## src/rtl/shift_reg_univ.sv

```systemverilog
// -----------------------------------------------------------------------------
// shift_reg_univ
// Universal shift register with single-step operation and a counted burst
// engine. A single step applies the live mode once when en is high. A burst
// is requested with a one-cycle start pulse. It captures mode and count, then
// applies that captured mode once per cycle until the count is used up.
//
// Parameters
//   WIDTH  register width in bits (2 or more)
//   CNT_W  burst-count width in bits
//
// Ports
//   clk    clock, all state changes on the rising edge
//   rst    synchronous active-high reset
//   en     single-step enable (honoured only when idle and start is low)
//   mode   operation select:
//            000 hold, 001 shl, 010 shr, 011 load, 100 rol, 101 ror,
//            110 asr, 111 clear
//   in     serial data in
//   pin    parallel load data
//   start  burst request pulse
//   count  burst length, sampled with start
//   q      register contents
//   out_l  q msb
//   out_r  q lsb
//   busy   burst in progress
//   done   one-cycle pulse when a burst (or a rejected start) completes
// -----------------------------------------------------------------------------
module shift_reg_univ #(
    parameter int WIDTH = 8,
    parameter int CNT_W = 4
) (
    input  logic             clk,
    input  logic             rst,
    input  logic             en,
    input  logic [2:0]       mode,
    input  logic             in,
    input  logic [WIDTH-1:0] pin,
    input  logic             start,
    input  logic [CNT_W-1:0] count,
    output logic [WIDTH-1:0] q,
    output logic             out_l,
    output logic             out_r,
    output logic             busy,
    output logic             done
);

    typedef enum logic {
        IDLE,
        RUN
    } state_e;

    state_e           state_q, state_d;
    logic [WIDTH-1:0] data_q, data_d;
    logic [2:0]       modeLat_q, modeLat_d;
    logic [CNT_W-1:0] remain_q, remain_d;
    logic             done_q, done_d;

    // One application of an operation to the current register value.
    function automatic logic [WIDTH-1:0] applyOp(
        input logic [2:0]       op,
        input logic [WIDTH-1:0] cur,
        input logic             serIn,
        input logic [WIDTH-1:0] par
    );
        logic [WIDTH-1:0] res;
        case (op)
            3'b001:  res = {cur[WIDTH-2:0], serIn};
            3'b010:  res = {serIn, cur[WIDTH-1:1]};
            3'b011:  res = par;
            3'b100:  res = {cur[WIDTH-2:0], cur[WIDTH-1]};
            3'b101:  res = {cur[0], cur[WIDTH-1:1]};
            3'b110:  res = {cur[WIDTH-1], cur[WIDTH-1:1]};
            3'b111:  res = '0;
            default: res = cur;
        endcase
        return res;
    endfunction

    // Only the shift and rotate modes make sense to repeat. Hold, load and
    // clear are refused as bursts.
    function automatic logic burstable(input logic [2:0] op);
        return (op == 3'b001) || (op == 3'b010) || (op == 3'b100) ||
               (op == 3'b101) || (op == 3'b110);
    endfunction

    // State register. Reset wins over everything, including an active burst,
    // and it also kills any pending done pulse.
    always_ff @(posedge clk) begin
        if (rst) begin
            state_q   <= IDLE;
            data_q    <= '0;
            modeLat_q <= '0;
            remain_q  <= '0;
            done_q    <= 1'b0;
        end else begin
            state_q   <= state_d;
            data_q    <= data_d;
            modeLat_q <= modeLat_d;
            remain_q  <= remain_d;
            done_q    <= done_d;
        end
    end

    // Next-state logic. While idle, start takes precedence over en and leaves
    // q untouched in its own cycle. While running, all request inputs are
    // ignored. The edge that consumes the last count returns to IDLE and
    // raises done for the following cycle.
    always_comb begin
        state_d   = state_q;
        data_d    = data_q;
        modeLat_d = modeLat_q;
        remain_d  = remain_q;
        done_d    = 1'b0;
        case (state_q)
            IDLE: begin
                if (start) begin
                    modeLat_d = mode;
                    remain_d  = count;
                    if ((count != '0) && burstable(mode)) begin
                        state_d = RUN;
                    end else begin
                        done_d = 1'b1;
                    end
                end else if (en) begin
                    data_d = applyOp(mode, data_q, in, pin);
                end
            end
            RUN: begin
                data_d = applyOp(modeLat_q, data_q, in, pin);
                if (remain_q != '0) begin
                    remain_d = remain_q - CNT_W'(1);
                end
                if (remain_q <= CNT_W'(1)) begin
                    state_d = IDLE;
                    done_d  = 1'b1;
                end
            end
            default: begin
                state_d = IDLE;
            end
        endcase
    end

    assign q     = data_q;
    assign out_l = data_q[WIDTH-1];
    assign out_r = data_q[0];
    assign busy  = (state_q == RUN);
    assign done  = done_q;

endmodule

```

## config.mk

```make
export PLATFORM = asap7
export DESIGN_NAME = shift_reg_univ
export DESIGN_NICKNAME = d
export VERILOG_FILES = /design/src/rtl/shift_reg_univ.sv
export SDC_FILE = /design/constraint.sdc
export NUM_CORES = 1
export LEC_CHECK = 0
export CORE_MARGIN = 3
export CORE_UTILIZATION = 40
export CORNER = BC
export DETAILED_ROUTE_END_ITERATION = 12
export DONT_BUFFER_PORTS = 1
export GPL_TIMING_DRIVEN = 0
export HOLD_SLACK_MARGIN = 3.0
export SKIP_LAST_GASP = 1
export SYNTH_ARGS = -nofsm -noshare
export SYNTH_HDL_FRONTEND = slang
export SYNTH_SLANG_ARGS = --single-unit
```

## constraint.sdc

```tcl
# times in ps, capacitances in fF
create_clock -name clk -period 210 [get_ports clk]
set_input_delay 31.5 -clock clk [delete_from_list [all_inputs] [get_ports clk]]
set_output_delay 31.5 -clock clk [all_outputs]
set_load 5 [all_outputs]
```

==> flow_summary_export.csv, run 1 <==
group,metric,value,unit
run_status,run_status,"complete, no violations",
setup_path,timing.rr.start,"busy$_SDFF_PP0_",
pwr,p_leak,13.6,nW
placed_design,port_buffers,0,
cells_and_area,final_nets,206,
setup_path,crit_start,"q[7]$_SDFFE_PP0P_",
sta,setup_viol,0,
cells_and_area,final_common_cell,"INVx1",
setup_path,ff2ff_path_depth,5,
setup_path,cp_max_fo,6,
sta,max_clock_freq,5450,MHz
sta,period_share,0.873,
clock_tree,htreeDepth,1,
min_path,min_from,"start",
clock_tree,clkLatencyLatePin,34,ps
die,die_area,174,sq um
sta,fin_ws,26.6,ps
placed_design,routabilityCongestion,0.506,
detailed_routing,totalWireLength,544,um
global_route,grt_pass1_vias,1587,
cells_and_area,drive_gt1_frac,0.330,
synthesis,syn_inst,176,
detailed_routing,drt-initial-drc-count,77,
cells_and_area,mostFrequentLayoutCells,"INVx1, DFFHQNx1, OAI21x1",
setup_path,reg2reg_to,"q[6]$_SDFFE_PP0P_",
synthesis,ys_seq_elements,17,
global_route,grt_pass1_wl,854,um
setup_path,cp.depth,2,
detailed_routing,ant_nets,0,
clock_tree,cts_made_buffers,3,
setup_path,r2r_slack,34,ps
placed_design,preCtsSetupSlack,31.0,ps
sta,period_needed,183,ps
global_route,grt_overflow,0,
setup_path,timing.critical_path.buf_inv,2,
min_path,hp-class,"input pin to flip-flop",
detailed_routing,routedWlPerCell,2.31,um
sta,skew,2.89,ps
clock_tree,clkSinkCount,17,
synthesis,netlist_area,20.8,sq um
setup_path,cp_slowest_cell,"DFFHQNx1",
clock_tree,cts_tree,"built",
global_route,track_usage,0.0380,
setup_path,startpoint_type,"flip-flop",
sta,relSlewSlack,0.817,
global_route,grt_max_degree,11,
setup_path,cpLargestDelayFamily,"buffers and inverters",
pwr,p_per_area,16900,mW/mm^2
clock_tree,root_buffer,"BUFx2",
sta,hold_viol,0,
run,cap_violations,0,
synthesis,synth.net_count,196,
setup_path,end_kind,"output pin",
die,ios,32,
setup_path,crit_type,"flip-flop to output pin",
synthesis,syn_avg_cell_area,0.118,sq um
setup_path,slowest_delay,56,ps
detailed_routing,vias_per_cell,7.29,
placed_design,place_hpwl,430,um
die,coreArea,48.5,sq um
cells_and_area,seqCellArea,4.96,sq um
detailed_routing,drtPass1Iterations,3,
pwr,ir_drop,3740,uV
detailed_routing,vias,1714,
die,die_y,13.2,um
synthesis,synth.distinct_cells,34,
sta,rsz0062_at_grt,"no",
setup_path,critPathRequiredTime,179,ps
sta,fin_setup_tns,0,ps
clock_tree,clockBufferDepth,2,
synthesis,ys_seq_area_frac,0.238,
detailed_routing,post-route-drc-count,0,
clock_tree,cts_setup_buffers,0,
die,die_w,13.2,um
synthesis,synth_warnings,1,
sta,slew_viol_final,0,
setup_path,crit_path_end,"q[7]",
cells_and_area,areaGrowthSynthToFinish,10.9,%
placed_design,placed_cell_area,22.2,sq um
clock_tree,path_clk_slew,25,ps
sta,worst_slew_pin_slew,58.6,ps
cells_and_area,final_area,23.1,sq um
setup_path,crit_arrival,152,ps
cells_and_area,fill_cells,256,
pwr,power,0.000390,W
die,initial_core_util,0.429,
cells_and_area,utilization,0.476,
cells_and_area,multi_input_area,13.1,sq um
setup_path,path_cells,"INVx1, BUFx2",
die,rows,25,
cells_and_area,antenna_cells,0,
[per-layer routing]
| metal | wire [um] | vias to the layer above | global-route usage |
|---|---|---|---|
| M7 | 0 | - | 0 |
| M6 | 0 | 0 | 0 |
| M5 | 44 | 0 | 0.0207 |
| M4 | 95 | 21 | 0.0289 |
| M3 | 217 | 130 | 0.0590 |
| M2 | 186 | 915 | 0.0801 |
| M1 | - | 648 | - |
[stage by stage]
step                hold slack (ps)  std cells
detailed placement             37.6        226
global placement               37.6        226
global route                   6.05        235
floorplan                      36.5        176
CTS                            3.17        234
finish                         7.24        235
[cell type report]
class	instances	area share
Sequential cell	17	0.215
Buffer	14	0.0664
Timing Repair Buffer	5	0.0158
Inverter	26	0.0525
Tap cell	50	0.0632
Clock buffer	4	0.0196
Multi-Input combinational cell	119	0.568
[worst min-delay path by stage]
| stage | end | slack (ps) | cells past startpoint |
|---|---|---|---|
| floorplan | remain_q[1]$_SDFFE_PP0P_ | 37 | 2 |
| finish | busy$_SDFF_PP0_ | 7 | 2 |
| CTS | done$_SDFF_PP0_ | 3 | 2 |
| global placement | remain_q[1]$_SDFFE_PP0P_ | 38 | 2 |
| detailed placement | remain_q[1]$_SDFFE_PP0P_ | 38 | 2 |
| global route | busy$_SDFF_PP0_ | 6 | 2 |
[kinds of logic after synthesis]
logic type / synth area share
AOI/OAI and AO/OA: 0.371
xor gates and xnor gates: 0.0231
DFF: 0.238
and+or+nand+nor: 0.236
buffers and inverters: 0.132
[what timing repair did]
item,4_1_cts,5_1_grt
endpoints found under the hold margin,2,1
resized for setup,0,0
hold buffers,4,1
[state kept, by name (all words and copies together), names as in the netlist]
name and cells:
modeLat_q 3, remain_q 4, done 1, busy 1, q 8
[power breakdown]
group | total [W] | internal (W) | switching (W) | leakage (nW)
sequential | 0.000148 | 0.000136 | 0.0000120 | 2.76
combinational | 0.000147 | 0.0000685 | 0.0000784 | 10.5
clock | 0.0000953 | 0.0000515 | 0.0000438 | 0.359
total | 0.000390 | 0.000256 | 0.000134 | 13.6
[Yosys cell counts, drive strengths merged]
master,number,share of area
AND2,6,0.028
AND3,12,0.050
AND4,1,0.0056
AO21,9,0.038
AO211,1,0.011
AO221,5,0.035
AO31,1,0.011
AO32,9,0.051
AOI21,3,0.017
AOI211,3,0.025
BUF,14,0.074
DFFHQN,17,0.24
INV,26,0.058
NAND2,10,0.045
NOR2,7,0.032
OA21,5,0.025
OA211,12,0.067
OA31,1,0.011
OAI21,13,0.073
OAI22,1,0.0070
OR2,2,0.0084
OR3,11,0.046
OR4,4,0.020
XNOR2,3,0.023
Power figures use the tool's default switching activity.
==> run 2: changes to the inputs <==
ABC_AREA = 1   (was unset)
CORE_MARGIN = unset   (was 3)
==> flow_summary_export.csv, run 2 <==
group,metric,value,unit
run_status,run_status,"complete, no violations",
die,die_w,9.90,um
sta,setup_viol,0,
sta,rsz0062_at_grt,"no",
cells_and_area,areaGrowthSynthToFinish,8.94,%
cells_and_area,largest_reg_flops,8,
detailed_routing,drtPass1Iterations,4,
synthesis,yosysMostFrequentCell,"NAND2x1",
setup_path,r2r_slack,21,ps
clock_tree,root_buffer,"BUFx2",
die,coreArea,59.2,sq um
placed_design,routabilityCongestion,0.535,
synthesis,synth_compound_area_frac,0.318,
global_route,grt_pass1_wl,809,um
global_route,track_usage,0.0653,
setup_path,cp_max_fo,10,
synthesis,synth.distinct_cells,28,
setup_path,startpoint_type,"flip-flop",
clock_tree,path_clk_slew,26,ps
clock_tree,clkSinkCount,17,
sta,hold_slack,6.94,ps
cells_and_area,antenna_cells,0,
clock_tree,clockBufferDepth,2,
setup_path,critPathRequiredTime,233,ps
run,cap_violations,0,
sta,slew_viol_final,0,
cells_and_area,multi_input_area,17.4,sq um
synthesis,synth_warnings,1,
detailed_routing,drt-initial-drc-count,16,
synthesis,netlist_area,25.0,sq um
synthesis,synth_top_area_share,0.199,
die,die_y,9.90,um
sta,relSlewSlack,0.750,
sta,fin_ws,20.6,ps
global_route,grt_pass1_vias,1681,
sta,max_clock_freq,5280,MHz
die,die_area,98.0,sq um
pwr,p_per_area,15200,mW/mm^2
synthesis,syn_inst,223,
cells_and_area,fill_cells,331,
global_route,grt_max_degree,11,
sta,period_needed,189,ps
synthesis,ys_seq_elements,17,
clock_tree,ctsResizeCount,0,
synthesis,synth_area_leaders,"DFFHQNx1, NAND2x1, AOI21x1",
setup_path,crit_type,"flip-flop to flip-flop",
detailed_routing,ant_nets,0,
synthesis,yosys.area_share.adder,0,
detailed_routing,post-route-drc-count,0,
cells_and_area,utilization,0.459,
placed_design,preCtsSetupSlack,26.9,ps
detailed_routing,totalWireLength,506,um
clock_tree,htreeDepth,1,
clock_tree,cts_made_buffers,3,
synthesis,synth-simple-area-share,0.378,
clock_tree,cts_tree,"built",
sta,hold_viol,0,
detailed_routing,routedWlPerCell,1.78,um
cells_and_area,final_nets,250,
pwr,p_leak,15.8,nW
synthesis,syn_avg_cell_area,0.112,sq um
cells_and_area,final_common_cell,"NAND2x1",
sta,fin_setup_tns,0,ps
synthesis,synth-xor-area-share,0,
synthesis,synth.net_count,243,
die,initial_core_util,0.422,
sta,skew,2.75,ps
synthesis,synth_comb_area_leader,"simple AND/OR/NAND/NOR gates",
cells_and_area,mostFrequentLayoutCells,"NAND2x1, INVx1, AOI21x1",
min_path,hp-class,"input pin to flip-flop",
detailed_routing,vias_per_cell,6.27,
synthesis,ys_seq_area_frac,0.199,
sta,period_share,0.902,
clock_tree,cts_setup_buffers,0,
placed_design,place_hpwl,398,um
cells_and_area,drive_gt1_frac,0.183,
global_route,grt_overflow,0,
placed_design,port_buffers,0,
synthesis,ys.flop_type,"DFFHQNx1",
die,ios,32,
setup_path,crit_arrival,213,ps
setup_path,end_kind,"flip-flop",
cells_and_area,seqCellArea,4.96,sq um
clock_tree,clkLatencyLatePin,34,ps
synthesis,synthArstFlopShare,0,
pwr,ir_drop,3150,uV
synthesis,yosysTopAreaCell,"DFFHQNx1",
synthesis,netlist_top_cells_count,"NAND2x1, AOI21x1, INVx1, NOR2x1, DFFHQNx1",
sta,worst_slew_pin_slew,79.9,ps
die,rows,28,
detailed_routing,vias,1788,
==> run 2: changes by cell type after synthesis, moves of 4 or more <==
cell     change
BUFx6f       -4
AND3x1       -8
NAND2x1     +38
NAND3x1     +11
AO21x1       -5
AO221x1      -5
OA21x2       +9
OA211x2     -12
AO32x1       -8
AOI21x1     +26
NOR2x1      +13
INVx1        +6
OR3x1       -11
==> run 2: what timing repair did <==
action                                 4_1_cts  5_1_grt
hold buffers                                 2        0
endpoints found under the hold margin        2        0
setup endpoints to repair                    0        0
==> run 2: final timing paths <==
path                                                from                       end  cells after the start
worst min-delay path                            count[0]  remain_q[0]$_SDFFE_PP0P_                      3
worst min register to register  remain_q[1]$_SDFFE_PP0P_  remain_q[1]$_SDFFE_PP0P_                      1
worst max-delay path                     busy$_SDFF_PP0_         q[4]$_SDFFE_PP0P_                      9
worst max register to register           busy$_SDFF_PP0_         q[4]$_SDFFE_PP0P_                      9
==> run 2: layout make-up <==
type / count / share of cell area
Buffer: 11 / 0.0413
Clock buffer: 4 / 0.0166
Inverter: 32 / 0.0552
Multi-Input combinational cell: 163 / 0.639
Sequential cell: 17 / 0.182
Tap cell: 56 / 0.0601
Timing Repair Buffer: 2 / 0.00536
==> run 2: cells by family (layout without fill, tap and decap cells) <==
logic type | Yosys count | count (layout)
AND/OR/NAND/NOR | 95 | 95
AO/OA/AOI/OAI | 68 | 68
flip-flops | 17 | 17
buffers and inverters | 43 | 49
==> run 2: power breakdown <==
group / leakage, nW / internal (W) / switching, W / total (W)
clock network: 0.359 / 0.0000516 / 0.0000447 / 0.0000963
logic: 12.7 / 0.0000599 / 0.000110 / 0.000170
registers: 2.76 / 0.000137 / 0.0000102 / 0.000147
total: 15.8 / 0.000248 / 0.000165 / 0.000414
==> run 2: routing by layer <==
metal / share of wire / vias up / track usage / wire, um
M2: 0.44 / 959 / 0.165 / 225
M1: - / 737 / - / -
M7: 0 / - / 0 / 0
M4: 0.087 / 20 / 0.0232 / 44
M5: 0.040 / 0 / 0.0177 / 20
M6: 0 / 0 / 0 / 0
M3: 0.43 / 72 / 0.114 / 216
==> run 2: worst max-delay path, stage by stage, from the launching register on <==
cell,delay (ps)
DFFHQNx1,42
BUFx6f,19
INVx5,9
OR2x2,19
OAI21x1,16
NAND2x2,18
BUFx12f,20
AOI21x1,11
NAND2x1,8
AOI21x1,9
==> run 2: stage by stage <==
stage	instances	cell area [sq um]	power [W]
6_report	285	27.2	0.000414
5_1_grt	285	27.2	0.000426
4_1_cts	285	27.2	0.000415
3_5_place_dp	279	26.6	0.000322
3_3_place_gp	279	26.6	0.000322
2_1_floorplan	223	25.0	0.000307
==> run 3: changes to the inputs <==
--- a/config.mk
+++ b/config.mk
@@ -7,4 +7,5 @@
 export LEC_CHECK = 0
 export ABC_AREA = 1
+export CORE_ASPECT_RATIO = 1.75
 export CORE_UTILIZATION = 40
 export CORNER = BC
==> constraint.sdc (replaced) <==
# times in ps, capacitances in fF
create_clock -name clk -period 210 [get_ports clk]
set_input_delay 31.5 -clock clk [delete_from_list [all_inputs] [get_ports clk]]
set_output_delay 31.5 -clock clk [all_outputs]
set_load 10 [all_outputs]
==> flow_summary_export.csv, run 3 (synthesis results as in run 2) <==
group,metric,value,unit
run_status,run_status,"complete, no violations",
clock_tree,htreeDepth,1,
detailed_routing,drtPass1Iterations,2,
detailed_routing,routedWlPerCell,1.78,um
detailed_routing,vias_per_cell,5.82,
sta,hold_slack,7.08,ps
sta,worst_slew_pin_slew,112,ps
clock_tree,clkLatencyLatePin,35,ps
sta,max_clock_freq,5060,MHz
cells_and_area,fill_cells,358,
setup_path,timing.critical_path.buf_inv,2,
cells_and_area,mostFrequentLayoutCells,"NAND2x1, AOI21x1, INVx1",
global_route,grtUsagem4,0.0211,
cells_and_area,largest_reg_flops,8,
sta,rsz0062_at_grt,"no",
sta,slew_viol_final,0,
die,die_y,12.4,um
setup_path,end_kind,"output pin",
die,die_area,99.2,sq um
clock_tree,root_buffer,"BUFx2",
detailed_routing,post-route-drc-count,0,
global_route,grt_busiest_layer,"M3",
global_route,use_m3,0.163,
global_route,grt_overflow,0,
clock_tree,clkSinkCount,17,
pwr,p_per_area,14400,mW/mm^2
cells_and_area,fin_cells,305,
pwr,p_leak,15.7,nW
cells_and_area,final_nets,250,
sta,relSlewSlack,0.649,
cells_and_area,areaGrowthSynthToFinish,10.7,%
clock_tree,cts_setup_buffers,0,
clock_tree,path_clk_slew,25,ps
setup_path,crit_type,"flip-flop to output pin",
die,die_w,7.97,um
die,rows,38,
global_route,grt_pass1_wl,868,um
setup_path,cpLargestDelayFamily,"buffers and inverters",
placed_design,dp.cells,299,
placed_design,place_hpwl,435,um
setup_path,critPathRequiredTime,179,ps
setup_path,startpoint_type,"flip-flop",
clock_tree,cts_made_buffers,3,
setup_path,cp_max_fo,7,
die,initial_core_util,0.410,
sta,setup_viol,0,
placed_design,port_buffers,0,
detailed_routing,totalWireLength,543,um
detailed_routing,ant_nets,0,
placed_design,routabilityCongestion,0.529,
cells_and_area,utilization,0.453,
sta,hold_viol,0,
detailed_routing,drt-initial-drc-count,24,
setup_path,path_cells,"INVx1, BUFx2",
global_route,track_usage,0.0727,
run,cap_violations,0,
pwr,ir_drop,3050,uV
detailed_routing,vias,1774,
sta,fin_setup_tns,0,ps
cells_and_area,final_common_cell,"NAND2x1",
min_path,hp-class,"input pin to flip-flop",
clock_tree,clockBufferDepth,2,
clock_tree,cts_tree,"built",
setup_path,slowest_delay,50,ps
die,coreArea,60.9,sq um
global_route,grt_use_m2,0.139,
sta,skew,3.47,ps
setup_path,cp_slowest_cell,"INVx1",
sta,period_share,0.941,
die,ios,32,
cells_and_area,drive_gt1_frac,0.188,
sta,period_needed,198,ps
global_route,grt_max_degree,11,
setup_path,crit_arrival,166,ps
cells_and_area,antenna_cells,0,
global_route,grt_pass1_vias,1802,
==> run 3: cell types whose count changed in the layout (fill, tap and decap cells not counted) <==
| cell | change |
|---|---|
| BUFx12 | -1 |
| BUFx2 | +1 |
| INVx1 | -1 |
| INVx2 | +1 |
==> run 3: layout make-up <==
class	instances	area [sq um]	share of cell area
Timing Repair Buffer	2	0.146	0.00528
Sequential cell	17	4.96	0.179
Multi-Input combinational cell	163	17.4	0.629
Clock buffer	4	0.292	0.0106
Buffer	11	1.12	0.0406
Tap cell	76	2.22	0.0802
Inverter	32	1.52	0.0549
==> run 3: final timing paths <==
kind | from | endpoint | slack, ps | cells past startpoint
worst max-delay path | q[7]$_SDFFE_PP0P_ | q[7] | 12 | 2
worst min-delay path | count[0] | remain_q[0]$_SDFFE_PP0P_ | 7 | 3
worst max register to register | busy$_SDFF_PP0_ | q[4]$_SDFFE_PP0P_ | 22 | 9
worst min register to register | remain_q[1]$_SDFFE_PP0P_ | remain_q[1]$_SDFFE_PP0P_ | 51 | 1
==> run 3: worst min-delay path, cell delays in order <==
cell,delay [ps]
AND2x2,11
AOI21x1,6
AOI21x1,6
==> run 3: through the flow <==
stage / area, sq um / total power (W) / setup slack [ps]
final: 27.6 / 0.000397 / 12.5
after global routing: 27.6 / 0.000412 / 7.02
after CTS: 27.6 / 0.000400 / 1.15
after detailed placement: 27.2 / 0.000334 / 25.9
after global placement: 27.2 / 0.000334 / 26.7
after floorplan: 25.0 / 0.000318 / 39.1
==> run 3: routing by layer <==
metal	wire (um)	share of wire
M3	292	0.54
M4	41	0.076
M2	184	0.34
M7	0	0
M6	0	0
M5	25	0.046
==> run 3: power by group <==
group          switching, W  internal (W)
logic              0.000121     0.0000603
clock network     0.0000424     0.0000255
registers         0.0000103      0.000137
==> run 3: repair_timing <==
item | 4_1_cts | 5_1_grt
gates resized for setup | 0 | 1
hold buffers | 2 | 0
endpoints found under the hold margin | 2 | 0
setup endpoints to repair | 0 | 1
